===== src/rtl/cam_pkg.sv =====
// cam_pkg: shared FSM encoding, pixel width helper and default sensor geometry
package cam_pkg;
   typedef enum logic [1:0] {
      ST_IDLE       = 2'd0,
      ST_WAIT_SOF   = 2'd1,
      ST_CAPTURE    = 2'd2,
      ST_FRAME_DONE = 2'd3
   } cam_state_t;
   localparam int OV7670_WIDTH  = 640;
   localparam int OV7670_HEIGHT = 480;
   function automatic int pix_w(input int data_w, input int bpp);
      return data_w * bpp;
   endfunction
endpackage


===== src/rtl/cam_bus_sync.sv =====
// cam_bus_sync: brings the asynchronous DVP bus into the pixel clock domain as level and edge strobes
module cam_bus_sync #(
   parameter int DATA_W = 8
) (
   input  logic              clk_i,
   input  logic              rst_n_i,
   input  logic              pclk_i,
   input  logic              vsync_i,
   input  logic              href_i,
   input  logic [DATA_W-1:0] data_i,
   output logic [DATA_W-1:0] data_o,
   output logic              href_o,
   output logic              pclk_rise_o,
   output logic              href_rise_o,
   output logic              href_fall_o,
   output logic              vsync_rise_o,
   output logic              vsync_fall_o
);
   logic [2:0]        s1_q, s2_q;
   logic [DATA_W-1:0] data_q;
   // two-flop synchronisers for {pclk, vsync, href}; data sampled beside the first stage so it lines up with pclk_rise
   always_ff @(posedge clk_i) begin
      if (!rst_n_i) begin
         s1_q   <= '0;
         s2_q   <= '0;
         data_q <= '0;
      end else begin
         s1_q   <= {pclk_i, vsync_i, href_i};
         s2_q   <= s1_q;
         data_q <= data_i;
      end
   end
   // edges seen between the two stages, one cycle wide
   always_comb begin
      data_o       = data_q;
      href_o       = s1_q[0];
      pclk_rise_o  = s1_q[2] & ~s2_q[2];
      vsync_rise_o = s1_q[1] & ~s2_q[1];
      vsync_fall_o = ~s1_q[1] & s2_q[1];
      href_rise_o  = s1_q[0] & ~s2_q[0];
      href_fall_o  = ~s1_q[0] & s2_q[0];
   end
endmodule


===== src/rtl/cam_capture_stream.sv =====
// cam_capture_stream: DVP camera bus to AXI-Stream-like pixel stream with framing, coordinates and geometry checks
module cam_capture_stream
   import cam_pkg::*;
#(
   parameter int DATA_W            = 8,
   parameter int BYTES_PER_PIXEL   = 2,
   parameter int CNT_W             = 12,
   parameter bit VSYNC_ACTIVE_HIGH = 1'b1
) (
   input  logic                              pix_clk_i,
   input  logic                              rst_n_i,
   input  logic                              enable_i,
   input  logic                              continuous_i,
   input  logic [CNT_W-1:0]                  cfg_width_i,
   input  logic [CNT_W-1:0]                  cfg_height_i,
   input  logic                              err_clear_i,
   input  logic                              cam_pclk_i,
   input  logic                              cam_vsync_i,
   input  logic                              cam_href_i,
   input  logic [DATA_W-1:0]                 cam_data_i,
   output logic [DATA_W*BYTES_PER_PIXEL-1:0] pixel_out_o,
   output logic                              pixel_valid_o,
   output logic                              frame_start_o,
   output logic                              line_end_o,
   output logic [CNT_W-1:0]                  pixel_x_o,
   output logic [CNT_W-1:0]                  pixel_y_o,
   output logic                              frame_end_o,
   output logic                              capturing_o,
   output logic [15:0]                       frame_count_o,
   output logic                              err_line_len_o,
   output logic                              err_line_cnt_o
);
   localparam int         PIX_W   = pix_w(DATA_W, BYTES_PER_PIXEL);
   localparam logic [1:0] PH_LAST = 2'(BYTES_PER_PIXEL - 1);
   cam_state_t        state_q, state_d;
   logic              pclk_rise, href_lvl, href_rise, href_fall, vs_rise, vs_fall;
   logic [DATA_W-1:0] cam_byte;
   logic [1:0]        phase_q, phase_d, cur_ph;
   logic [PIX_W-1:0]  word_q, word_d, hold_q, hold_d;
   logic              hold_vld_q, hold_vld_d, first_q, first_d;
   logic [CNT_W-1:0]  x_q, x_d, y_q, y_d;
   logic              fsync_edge, start_frame, in_cap, cap, done_pix, flush, line_cut;
   logic              emit, emit_last, len_err, cnt_err;

   cam_bus_sync #(.DATA_W(DATA_W)) u_sync (
      .clk_i        (pix_clk_i),
      .rst_n_i      (rst_n_i),
      .pclk_i       (cam_pclk_i),
      .vsync_i      (cam_vsync_i),
      .href_i       (cam_href_i),
      .data_i       (cam_data_i),
      .data_o       (cam_byte),
      .href_o       (href_lvl),
      .pclk_rise_o  (pclk_rise),
      .href_rise_o  (href_rise),
      .href_fall_o  (href_fall),
      .vsync_rise_o (vs_rise),
      .vsync_fall_o (vs_fall)
   );

   assign fsync_edge = VSYNC_ACTIVE_HIGH ? vs_rise : vs_fall;

   // frame state register
   always_ff @(posedge pix_clk_i) begin
      if (!rst_n_i) state_q <= ST_IDLE;
      else          state_q <= state_d;
   end

   // frame sequencing; enable only matters outside an accepted frame
   always_comb begin
      state_d = (state_q == ST_IDLE)     ? (enable_i ? ST_WAIT_SOF : ST_IDLE) :
                (state_q == ST_WAIT_SOF) ? (!enable_i ? ST_IDLE : fsync_edge ? ST_CAPTURE : ST_WAIT_SOF) :
                (state_q == ST_CAPTURE)  ? (fsync_edge ? ST_FRAME_DONE : ST_CAPTURE) :
                (continuous_i && enable_i) ? ST_CAPTURE : ST_IDLE;
   end

   // state-derived outputs and the frame-accept strobe
   always_comb begin
      capturing_o = (state_q == ST_CAPTURE) || (state_q == ST_FRAME_DONE);
      frame_end_o = (state_q == ST_FRAME_DONE);
      start_frame = (state_q != ST_CAPTURE) && (state_d == ST_CAPTURE);
   end

   // byte packing into a one-deep hold so the last pixel of a line can be tagged once href drops
   always_comb begin
      in_cap     = (state_q == ST_CAPTURE);
      cap        = in_cap && pclk_rise && href_lvl;
      cur_ph     = href_rise ? 2'd0 : phase_q;
      word_d     = cap ? PIX_W'({word_q, cam_byte}) : word_q;
      done_pix   = cap && (cur_ph == PH_LAST);
      flush      = in_cap && fsync_edge && (href_lvl || hold_vld_q);
      line_cut   = in_cap && href_fall;
      emit_last  = flush || line_cut;
      emit       = hold_vld_q && (emit_last || done_pix);
      phase_d    = (done_pix || href_fall || fsync_edge) ? 2'd0 : cap ? cur_ph + 2'd1 : cur_ph;
      hold_d     = done_pix ? word_d : hold_q;
      hold_vld_d = emit_last ? 1'b0 : done_pix ? 1'b1 : hold_vld_q;
      x_d        = start_frame ? '0 : emit ? (emit_last ? '0 : x_q + CNT_W'(1)) : x_q;
      y_d        = start_frame ? '0 : (emit && emit_last) ? y_q + CNT_W'(1) : y_q;
      first_d    = start_frame ? 1'b1 : emit ? 1'b0 : first_q;
      len_err    = (emit && emit_last && (x_q + CNT_W'(1) != cfg_width_i)) || flush ||
                   (line_cut && (phase_q != 2'd0));
      cnt_err    = frame_end_o && (y_q != cfg_height_i);
   end

   // datapath registers, registered stream outputs, frame counter and sticky error flags
   always_ff @(posedge pix_clk_i) begin
      if (!rst_n_i) begin
         phase_q        <= '0;
         word_q         <= '0;
         hold_q         <= '0;
         hold_vld_q     <= 1'b0;
         first_q        <= 1'b0;
         x_q            <= '0;
         y_q            <= '0;
         pixel_out_o    <= '0;
         pixel_valid_o  <= 1'b0;
         frame_start_o  <= 1'b0;
         line_end_o     <= 1'b0;
         pixel_x_o      <= '0;
         pixel_y_o      <= '0;
         frame_count_o  <= '0;
         err_line_len_o <= 1'b0;
         err_line_cnt_o <= 1'b0;
      end else begin
         phase_q        <= phase_d;
         word_q         <= word_d;
         hold_q         <= hold_d;
         hold_vld_q     <= hold_vld_d;
         first_q        <= first_d;
         x_q            <= x_d;
         y_q            <= y_d;
         pixel_valid_o  <= emit;
         frame_start_o  <= emit && first_q;
         line_end_o     <= emit && emit_last;
         if (emit) begin
            pixel_out_o <= hold_q;
            pixel_x_o   <= x_q;
            pixel_y_o   <= y_q;
         end
         if (frame_end_o) frame_count_o <= frame_count_o + 16'd1;
         err_line_len_o <= (err_line_len_o && !err_clear_i) || len_err;
         err_line_cnt_o <= (err_line_cnt_o && !err_clear_i) || cnt_err;
      end
   end
endmodule


===== config.mk =====
export PLATFORM = asap7
export DESIGN_NAME = cam_capture_stream
export DESIGN_NICKNAME = d
export VERILOG_FILES = /design/src/rtl/cam_pkg.sv /design/src/rtl/cam_bus_sync.sv /design/src/rtl/cam_capture_stream.sv
export SDC_FILE = /design/constraint.sdc
export NUM_CORES = 1
export LEC_CHECK = 0
export BUFFER_PORTS_ARGS = -buffer_cell BUFx3_ASAP7_75t_R
export CAP_MARGIN = 0
export CORE_UTILIZATION = 45
export CORNER = TC
export DETAILED_ROUTE_END_ITERATION = 16
export PLACE_DENSITY = 0.69
export SYNTH_ARGS = -nofsm -noshare
export SYNTH_HDL_FRONTEND = slang
export SYNTH_SLANG_ARGS = --single-unit

===== constraint.sdc =====
# times in ps, capacitances in fF
create_clock -name pix_clk_i -period 312 [get_ports pix_clk_i]
set_input_delay 62.4 -clock pix_clk_i [delete_from_list [all_inputs] [get_ports pix_clk_i]]
set_output_delay 62.4 -clock pix_clk_i [all_outputs]
set_load 2 [all_outputs]

=== Yosys cells after proc, flatten, opt, wreduce, memory -nomap -nowiden ===
Index checks and enable logic that the tools add are counted.

* Register bits after elaboration: 137
* Bits in latches: 0
* Bits in writable memories: 0
* ROM bits: 0
* Input bits: 40
* Output and inout bits: 63
* Memories: 0

* $add $sub $neg: 4
* Multipliers: 0
* Divide/modulo/power cells: 0
* $lt $le $gt $ge: 0
* Equal/unequal tests: 8
* Shifts and indexed selects: 0
* Mux-type cells: 14
* Bitwise operators: 9
* Reductions and logical operators: 33

{| class="wikitable"
|+ Operator list
! kind !! count
|-
| adder 12 x 1 -> 12 bit (second input constant) || 2
|-
| inequality test 12 bit || 2
|-
| adder 16 x 1 -> 16 bit (second input constant) || 1
|-
| logical AND 1 bit || 16
|-
| 2-to-1 mux 16 bit || 1
|-
| 2-to-1 mux 2 bit || 8
|-
| 2-to-1 mux 12 bit || 1
|-
| logical OR 1 bit || 10
|-
| equality test 2 bit (second input constant) || 3
|-
| OR reduction 2 bit || 3
|-
| inverter 1 bit || 5
|-
| AND 1 bit || 4
|-
| equality test 2 x 1 -> 1 bit (second input constant) || 2
|-
| 2-to-1 mux 1 bit || 4
|-
| nonzero test 2 bit || 2
|-
| adder 2 x 1 -> 2 bit (second input constant) || 1
|-
| logical NOT 2 bit || 1
|-
| inequality test 2 bit (second input constant) || 1
|-
| logical NOT 1 bit || 1
|}

=== Logic depth before layout (Yosys ltp) ===
Gate-level depths: netlist (run 1).

* Depth after elaboration: 12
* Mapped depth: 9

=== By module ===
A second synthesis (run 1) with hierarchy kept.

* Cells, all modules: 657
* Area, all modules: 85.337 µm²

{| class="wikitable"
|+ Modules (own cells, without submodules)
! module !! times used !! cells an instance !! area each (µm²) !! sequential area each (µm²)
|-
| cam_capture_stream || 1 || 612 || 78.251 || 33.534
|-
| cam_bus_sync || 1 || 45 || 7.086 || 4.082
|}

=== Least setup slack after synthesis (run 1) ===
OpenSTA, ideal clock, no wires.

* Kind: register to register
* Start point: register state_q[0]
* End point: register frame_count_o[15]
* Setup time: 17.2 ps
* Arrival: 321.7 ps
* Required time: 294.8 ps
* Setup slack: -26.9 ps
* Cell stages (with the launch flop): 8
* Buffers on the path: 1
* Cell sequence: DFFHQNx1 > BUFx6f > OR5x1 > OR4x1 > OR5x1 > OR3x1 > XNOR2x1 > AND2x2

* Longest elaborated chain between the ends: 1

{| class="wikitable"
|+ Ends and longest elaborated chain
! item !! line !! source
|-
| start, declared || cam_capture_stream.sv:35 || <nowiki>cam_state_t state_q, state_d;</nowiki>
|-
| start signal, assigned || cam_capture_stream.sv:66 || <nowiki>else state_q <= state_d;</nowiki>
|-
| equality test 2 bit || cam_capture_stream.sv:80 || <nowiki>frame_end_o = (state_q == ST_FRAME_DONE);</nowiki>
|-
| end signal, assigned || cam_capture_stream.sv:141 || <nowiki>if (frame_end_o) frame_count_o <= frame_count_o + 16'd1;</nowiki>
|-
| end, declared || cam_capture_stream.sv:29 || <nowiki>output logic [15:0] frame_count_o,</nowiki>
|}

No other way between the ends.
A chain may end at the register's enable or synchronous reset.

=== Worst setup path in the final report (run 1) ===
* Start point: register state_q[1]
* End point: register frame_count_o[15]

Same word-level chain as after synthesis.

==> results of run 1 <==
## registers in the layout, indices dropped and copies added, names as in the netlist, 12 cells and up
name	count
word_q	16
pixel_x_o	12
hold_q	16
pixel_y_o	12
y_q	12
frame_count_o	16
x_q	12
pixel_out_o	16
## cells in the final DEF, fill, tap and decap left out, types with 13 or more instances in the layout
master and count:
BUFx10_ASAP7_75t_R 20, XNOR2x2_ASAP7_75t_R 32, AOI21x1_ASAP7_75t_R 19, AND3x1_ASAP7_75t_R 29, OA211x2_ASAP7_75t_R 60, DFFHQNx1_ASAP7_75t_R 137
NAND2x1_ASAP7_75t_R 59, AND2x2_ASAP7_75t_R 74, BUFx2_ASAP7_75t_R 13, INVx1_ASAP7_75t_R 114, OR3x1_ASAP7_75t_R 16, BUFx3_ASAP7_75t_R 148
AO21x1_ASAP7_75t_R 22, OA21x2_ASAP7_75t_R 23
## worst reg2reg max path, stage by stage (launching register included)
cell and delay [ps]:
DFFHQNx1_ASAP7_75t_R 64, OR5x1_ASAP7_75t_R 57, OR4x1_ASAP7_75t_R 45, OR5x1_ASAP7_75t_R 51, OR3x1_ASAP7_75t_R 40, XNOR2x1_ASAP7_75t_R 23, AND2x2_ASAP7_75t_R 20
## where the power goes
| group | total (mW) | internal, mW | switching [mW] | leakage (nW) |
|---|---|---|---|---|
| sequential | 0.527 | 0.525 | 0.00202 | 30.1 |
| clock | 0.537 | 0.337 | 0.200 | 7.80 |
| combinational | 0.0456 | 0.0260 | 0.0196 | 85.5 |
| total | 1.11 | 0.888 | 0.222 | 123 |
## worst max path at each step
stage,cells past startpoint,slack (ps),startpoint,to
after floorplan,7,-20,state_q[1],frame_count_o[15]
final,6,5,state_q[1],frame_count_o[15]
after global placement,7,-2,state_q[0],x_q[9]
after detailed placement,7,-9,state_q[0],x_q[8]
after CTS,8,-1,state_q[0],pixel_out_o[10]
after global routing,8,-1,state_q[0],pixel_out_o[10]
## what timing repair did
| action | 4_1_cts | 5_1_grt |
|---|---|---|
| hold buffers | 11 | 0 |
| endpoints found under the hold margin | 11 | 0 |
| pin swaps | 0 | 4 |
| resized for setup | 2 | 4 |
| setup endpoints to repair | 13 | 48 |
| setup buffers | 1 | 2 |
## metrics by stage
stage | TNS [ps] | power (mW) | hold WS, ps
after floorplan | -152 | 0.570 | 63.3
after CTS | -1.74 | 1.11 | 11.9
after global placement | -10.4 | 0.585 | 65.8
final | 0 | 1.11 | 14.0
after global routing | -2.71 | 1.13 | 8.65
after detailed placement | -63.8 | 0.586 | 66.9
## logic make-up after synthesis
kind of cell              Yosys count
and+or+nand+nor                   230
xor gates and xnor gates           36
buffers and inverters             159
DFF                               137
AOI/OAI and AO/OA                 142
## routing by layer
metal	share of wire	up-vias
M1	-	2583
M2	0.42	3375
M3	0.47	283
M4	0.079	69
M5	0.035	0
M6	0	0
M7	0	-
## cell type report
cell class | count | area (sq um)
fillers | 988 | 87.5
multi-input cells | 408 | 43.0
flip-flops and latches | 137 | 39.9
repair buffers | 164 | 14.6
inverters | 117 | 5.16
clock buffers | 27 | 5.12
well taps | 104 | 3.03
clock inverters | 3 | 0.248
==> run_summary.xml, run 1 <==
<?xml version="1.0" encoding="UTF-8"?>
<metrics>
  <group name="timing">
    <metric name="max_slew_margin" unit="">0.600</metric>
    <metric name="rsz_0062_raised_after_global_routing" unit="">true</metric>
    <metric name="period_minus_slack" unit="ps">307</metric>
    <metric name="final-max-slew-violation-count" unit="">0</metric>
    <metric name="finalClockSkew" unit="ps">4.74</metric>
    <metric name="final_hold_violation_count" unit="">0</metric>
    <metric name="final_min_period_over_clock_period" unit="">0.984</metric>
    <metric name="setup_ws" unit="ps">4.87</metric>
    <metric name="timing.fmax" unit="MHz">3260</metric>
    <metric name="worst-slew-pin-transition" unit="ps">128</metric>
    <metric name="setup_viol_count_final" unit="">0</metric>
  </group>
  <group name="synthesis">
    <metric name="yosys.area.top_type_share" unit="">0.439</metric>
    <metric name="synth_async_sr_flop_share" unit="">0</metric>
    <metric name="netlist_area" unit="sq um">91.0</metric>
    <metric name="yosys.area_share.xor_xnor" unit="">0.0636</metric>
    <metric name="seq_area_frac_synth" unit="">0.439</metric>
    <metric name="yosys-top-cells-count" unit="">137 x DFFHQNx1_ASAP7_75t_R, 116 x INVx1_ASAP7_75t_R, 74 x AND2x2_ASAP7_75t_R</metric>
    <metric name="postSynth.topFlopCell" unit="">DFFHQNx1_ASAP7_75t_R</metric>
    <metric name="gate_count_of_the_mapped_netlist" unit="">704</metric>
    <metric name="synthesis.nets" unit="">744</metric>
    <metric name="number_of_register_bits_inferred_by_synthesis" unit="">137</metric>
    <metric name="post-synth-top-count-cell" unit="">DFFHQNx1_ASAP7_75t_R</metric>
    <metric name="synth_compound_gate_area_share" unit="">0.175</metric>
    <metric name="yosys.area_share.simple" unit="">0.231</metric>
    <metric name="synth_comb_area_leader" unit="">simple AND/OR/NAND/NOR gates</metric>
    <metric name="syn-mean-instance-area" unit="sq um">0.129</metric>
    <metric name="synth_cell_types" unit="">33</metric>
    <metric name="synth_area_leaders" unit="">DFFHQNx1_ASAP7_75t_R 44%, OA211x2_ASAP7_75t_R 7.7%, AND2x2_ASAP7_75t_R 7.1%, NAND2x1_ASAP7_75t_R 5.7%, XNOR2x2_ASAP7_75t_R 5.6%</metric>
    <metric name="synth_largest_area_cell" unit="">DFFHQNx1_ASAP7_75t_R</metric>
    <metric name="yosys.area_share.adder" unit="">0</metric>
    <metric name="yosysWarnings" unit="">1</metric>
  </group>
  <group name="final_layout">
    <metric name="final_util" unit="">0.559</metric>
    <metric name="layout-area-overhead-vs-synth" unit="%">22.1</metric>
    <metric name="layout-drive-gt1-share" unit="">0.475</metric>
    <metric name="fin_area" unit="sq um">111</metric>
    <metric name="antennaDiodeCount" unit="">0</metric>
    <metric name="final-instance-count-excl-fill" unit="">960</metric>
    <metric name="layout.nets" unit="">885</metric>
  </group>
  <group name="power_and_ir_drop">
    <metric name="irDropWorstVdd" unit="V">0.00423</metric>
    <metric name="power_leakage" unit="nW">123</metric>
    <metric name="power-per-cell-area" unit="nW/um^2">9980</metric>
  </group>
  <group name="clocking">
    <metric name="cts.sink_count" unit="">137</metric>
    <metric name="clock_edge_transition_at_the_registers_on_the_reported_setup_and_hold_paths" unit="ps">15</metric>
    <metric name="clk_latency" unit="ps">83</metric>
    <metric name="cts-root-to-sink-buffers" unit="">2</metric>
    <metric name="ctsHtreeMaxLevel" unit="">4</metric>
    <metric name="cts_buffers" unit="">17</metric>
    <metric name="clockRootBuffer" unit="">BUFx4_ASAP7_75t_R</metric>
    <metric name="clock_tree_from_tritoncts" unit="">done</metric>
  </group>
  <group name="die">
    <metric name="floorplan.die.width" unit="um">16.2</metric>
    <metric name="die_area" unit="sq um">263</metric>
    <metric name="die-height" unit="um">16.2</metric>
    <metric name="core_region_area" unit="sq um">199</metric>
    <metric name="rows" unit="">52</metric>
    <metric name="starting_density_of_the_core" unit="">0.458</metric>
    <metric name="ios" unit="">103</metric>
  </group>
  <group name="worst_setup_path">
    <metric name="crit_family" unit="">simple AND/OR/NAND/NOR gates</metric>
    <metric name="timing.critical_path.buf_inv" unit="">0</metric>
    <metric name="setup.worst_path.end_class" unit="">register</metric>
    <metric name="crit_top_cell" unit="">OR5x1_ASAP7_75t_R</metric>
    <metric name="worstPathMaxFanout" unit="">4</metric>
    <metric name="worstSetupPathType" unit="">register to register</metric>
    <metric name="critical_path.cell_chain" unit="">OR5x1, OR4x1, OR5x1, OR3x1, XNOR2x1, AND2x2</metric>
    <metric name="cp_slowest_cell" unit="">DFFHQNx1_ASAP7_75t_R</metric>
    <metric name="worstSetupStartpointType" unit="">register</metric>
    <metric name="crit_arrival" unit="ps">383</metric>
    <metric name="crit-reg2reg-capture" unit="">frame_count_o[15]</metric>
    <metric name="worst_r2r_path_depth" unit="">6</metric>
    <metric name="reg2reg_from" unit="">state_q[1]</metric>
    <metric name="cp_data_required_time" unit="ps">388</metric>
    <metric name="cpPeakStageDelay" unit="ps">64</metric>
    <metric name="worst-r2r-setup-slack" unit="ps">5</metric>
  </group>
  <group name="placed_design">
    <metric name="minimum_setup_slack_after_placement" unit="ps">-9.37</metric>
    <metric name="placed_cell_area" unit="sq um">104</metric>
    <metric name="numPlacedInstances" unit="">916</metric>
    <metric name="finalWeightedCongestion" unit="">0.565</metric>
    <metric name="dpl.hpwl" unit="um">1250</metric>
    <metric name="portBuffers" unit="">102</metric>
  </group>
  <group name="detailed_routing">
    <metric name="drt-initial-drc-count" unit="">101</metric>
    <metric name="routed_wire_length_per_instance" unit="um">1.78</metric>
    <metric name="dr_total_vias" unit="">6310</metric>
    <metric name="final_routed_wirelength_across_all_metal_layers" unit="um">1710</metric>
    <metric name="routed-wl-m4" unit="um">134</metric>
    <metric name="drt_first_pass_iters" unit="">3</metric>
    <metric name="drc_violations" unit="">0</metric>
    <metric name="drtAntennaViolNets" unit="">0</metric>
    <metric name="wl_m3" unit="um">796</metric>
    <metric name="route.layer.m2.wl" unit="um">714</metric>
    <metric name="via_per_inst" unit="">6.57</metric>
  </group>
  <group name="grt">
    <metric name="grtUsagem2" unit="">0.187</metric>
    <metric name="grt_overflow" unit="">0</metric>
    <metric name="grt_start_max_net_pins" unit="">62</metric>
    <metric name="m4_usage" unit="">0.0290</metric>
    <metric name="use_m3" unit="">0.148</metric>
    <metric name="first_pass_grt_wire_length" unit="um">2770</metric>
    <metric name="first_global_vias" unit="">5908</metric>
    <metric name="grt.total_usage" unit="">0.0800</metric>
    <metric name="top_usage_layer" unit="">M2</metric>
  </group>
  <group name="worst_hold_path">
    <metric name="holdCritPathClass" unit="">input pin to register</metric>
    <metric name="whs_endpoint" unit="">u_sync.s1_q[1]</metric>
    <metric name="worstHoldStart" unit="">cam_vsync_i</metric>
    <metric name="timing.hold.worst_path_depth" unit="">3</metric>
  </group>
  <group name="flow_run">
    <metric name="maxCapViolations" unit="">0</metric>
  </group>
  <group name="status">
    <metric name="status" unit="">completed</metric>
  </group>
</metrics>
(Power assumes the default switching activity.)
==> run 2: changes to the inputs <==
PLACE_DENSITY = 0.67   (was 0.69)
clock period = 297 ps   (was 312 ps; I/O delays follow)
==> run 2 against run 1 <==
Compared with the run above:
- the run now ends with setup timing unresolved
- clock skew grew 0.53 ps
- clock power grew 4.5%
- global-route usage grew 0.15 points
- core utilization grew 1.9 points
- routed wire length grew 2.3%
- via count grew 1.8%
- critical path depth grew 3
==> run_summary.xml, run 2 (same netlist as run 1, synthesis figures left out) <==
<?xml version="1.0" encoding="UTF-8"?>
<metrics>
  <group name="clocking">
    <metric name="clock_tree_from_tritoncts" unit="">done</metric>
    <metric name="cts.sink_count" unit="">137</metric>
    <metric name="cts-root-to-sink-buffers" unit="">2</metric>
    <metric name="clock_edge_transition_at_the_registers_on_the_reported_setup_and_hold_paths" unit="ps">16</metric>
    <metric name="cts_buffers" unit="">17</metric>
    <metric name="clk_latency" unit="ps">83</metric>
    <metric name="ctsHtreeMaxLevel" unit="">4</metric>
    <metric name="clockRootBuffer" unit="">BUFx4_ASAP7_75t_R</metric>
  </group>
  <group name="detailed_routing">
    <metric name="dr_total_vias" unit="">6422</metric>
    <metric name="final_routed_wirelength_across_all_metal_layers" unit="um">1750</metric>
    <metric name="drt_first_pass_iters" unit="">4</metric>
    <metric name="via_per_inst" unit="">6.47</metric>
    <metric name="drtAntennaViolNets" unit="">0</metric>
    <metric name="routed_wire_length_per_instance" unit="um">1.76</metric>
    <metric name="routed-wl-m4" unit="um">126</metric>
    <metric name="drt-initial-drc-count" unit="">124</metric>
    <metric name="drc_violations" unit="">0</metric>
    <metric name="route.layer.m2.wl" unit="um">741</metric>
    <metric name="wl_m3" unit="um">823</metric>
  </group>
  <group name="timing">
    <metric name="finalSetupTns" unit="ps">-183</metric>
    <metric name="hold-worst-slack" unit="ps">10.3</metric>
    <metric name="max_slew_margin" unit="">0.639</metric>
    <metric name="timing.fmax" unit="MHz">3270</metric>
    <metric name="worst-slew-pin-transition" unit="ps">116</metric>
    <metric name="period_minus_slack" unit="ps">306</metric>
    <metric name="final_min_period_over_clock_period" unit="">1.03</metric>
    <metric name="rsz_0062_raised_after_global_routing" unit="">true</metric>
    <metric name="finalClockSkew" unit="ps">5.27</metric>
    <metric name="setup_viol_count_final" unit="">39</metric>
    <metric name="final_hold_violation_count" unit="">0</metric>
    <metric name="setup_ws" unit="ps">-8.92</metric>
    <metric name="final-max-slew-violation-count" unit="">0</metric>
  </group>
  <group name="die">
    <metric name="die-height" unit="um">16.2</metric>
    <metric name="core_region_area" unit="sq um">199</metric>
    <metric name="ios" unit="">103</metric>
    <metric name="starting_density_of_the_core" unit="">0.458</metric>
    <metric name="rows" unit="">52</metric>
    <metric name="floorplan.die.width" unit="um">16.2</metric>
    <metric name="die_area" unit="sq um">263</metric>
  </group>
  <group name="worst_setup_path">
    <metric name="cp_data_required_time" unit="ps">365</metric>
    <metric name="worstPathMaxFanout" unit="">12</metric>
    <metric name="worstSetupPathType" unit="">register to register</metric>
    <metric name="critical_path.cell_chain" unit="">BUFx3, INVx2, AND5x2, BUFx6f, AND5x1, BUFx6f, AND2x2, OA21x2, OA21x2</metric>
    <metric name="timing.critical_path.buf_inv" unit="">4</metric>
    <metric name="depth_of_the_critical_timing_path_with_buffers_and_inverters_included" unit="">9</metric>
    <metric name="worst_r2r_path_depth" unit="">9</metric>
    <metric name="crit_arrival" unit="ps">374</metric>
    <metric name="cpPeakStageDelay" unit="ps">61</metric>
    <metric name="crit_family" unit="">simple AND/OR/NAND/NOR gates</metric>
    <metric name="worstSetupStartpointType" unit="">register</metric>
    <metric name="setup.worst_path.end_class" unit="">register</metric>
    <metric name="cp_slowest_cell" unit="">DFFHQNx1_ASAP7_75t_R</metric>
  </group>
  <group name="placed_design">
    <metric name="finalWeightedCongestion" unit="">0.585</metric>
    <metric name="dpl.hpwl" unit="um">1250</metric>
    <metric name="portBuffers" unit="">102</metric>
    <metric name="numPlacedInstances" unit="">925</metric>
    <metric name="minimum_setup_slack_after_placement" unit="ps">-19.9</metric>
  </group>
  <group name="grt">
    <metric name="grt.total_usage" unit="">0.0814</metric>
    <metric name="first_pass_grt_wire_length" unit="um">2820</metric>
    <metric name="grt_start_max_net_pins" unit="">66</metric>
    <metric name="grt_overflow" unit="">0</metric>
    <metric name="first_global_vias" unit="">6219</metric>
  </group>
  <group name="final_layout">
    <metric name="layout.nets" unit="">915</metric>
    <metric name="layout.cells.most_common_list" unit="">164 x BUFx3_ASAP7_75t_R, 136 x DFFHQNx1_ASAP7_75t_R, 114 x INVx1_ASAP7_75t_R, 72 x AND2x2_ASAP7_75t_R, 60 x OA211x2_ASAP7_75t_R</metric>
    <metric name="final-instance-count-excl-fill" unit="">992</metric>
    <metric name="layout-drive-gt1-share" unit="">0.500</metric>
    <metric name="mostFrequentLayoutCell" unit="">BUFx3_ASAP7_75t_R</metric>
    <metric name="final_util" unit="">0.578</metric>
    <metric name="layout-area-overhead-vs-synth" unit="%">26.2</metric>
    <metric name="antennaDiodeCount" unit="">0</metric>
  </group>
  <group name="power_and_ir_drop">
    <metric name="power_leakage" unit="nW">133</metric>
    <metric name="irDropWorstVdd" unit="V">0.00345</metric>
    <metric name="power-per-cell-area" unit="nW/um^2">10100</metric>
  </group>
  <group name="worst_hold_path">
    <metric name="timing.hold.worst_path_depth" unit="">3</metric>
    <metric name="holdCritPathClass" unit="">input pin to register</metric>
  </group>
  <group name="status">
    <metric name="failed_checks" unit="">setup timing</metric>
    <metric name="status" unit="">finished, violations left</metric>
  </group>
  <group name="flow_run">
    <metric name="maxCapViolations" unit="">0</metric>
  </group>
</metrics>
==> run 2: timing repair <==
item / 4_1_cts / 5_1_grt
setup endpoints to repair: 63 / 60
pin swaps: 7 / 6
gates resized for setup: 18 / 10
gates cloned: 7 / 2
hold buffers: 11 / 0
setup buffers: 4 / 11
hold endpoints to repair: 11 / 0
==> run 2: layout make-up <==
cell class	instances	area, sq um
Clock buffer	25	4.75
Clock inverter	7	0.627
Fill cell	1006	83.8
Inverter	117	5.16
Multi-Input combinational cell	409	43.3
Sequential cell	137	40.0
Tap cell	104	3.03
Timing Repair Buffer	193	17.9
==> run 2: report_power, final <==
group	total [mW]	internal, mW	switching (mW)
combinational	0.0501	0.0287	0.0213
clock	0.561	0.338	0.223
sequential	0.553	0.551	0.00186
==> run 2: worst min-delay path, delay by kind of cell <==
kind	cells	cell delay, ps
buffers and inverters	2	31
and+or+nand+nor	1	17
==> run 2: final timing paths <==
check | start | endpoint | slack (ps)
min | cam_data_i[7] | u_sync.data_o[7] | 10
max | state_q[1] | x_q[6] | -9
max reg2reg | state_q[1] | x_q[6] | -9
min reg2reg | first_q | frame_start_o | 66
==> run 2: through the flow <==
stage / total power, mW / instance area [sq um]
after floorplan: 0.599 / 91.3
after CTS: 1.17 / 113
after global routing: 1.19 / 115
final: 1.16 / 115
after global placement: 0.615 / 105
after detailed placement: 0.616 / 105
==> run 2: layer usage <==
metal,vias up,share of wire,GRT usage
M7,-,0,0
M6,0,0,0
M5,0,0.030,0.0250
M4,66,0.072,0.0306
M3,272,0.47,0.157
M2,3435,0.42,0.186
M1,2649,-,-
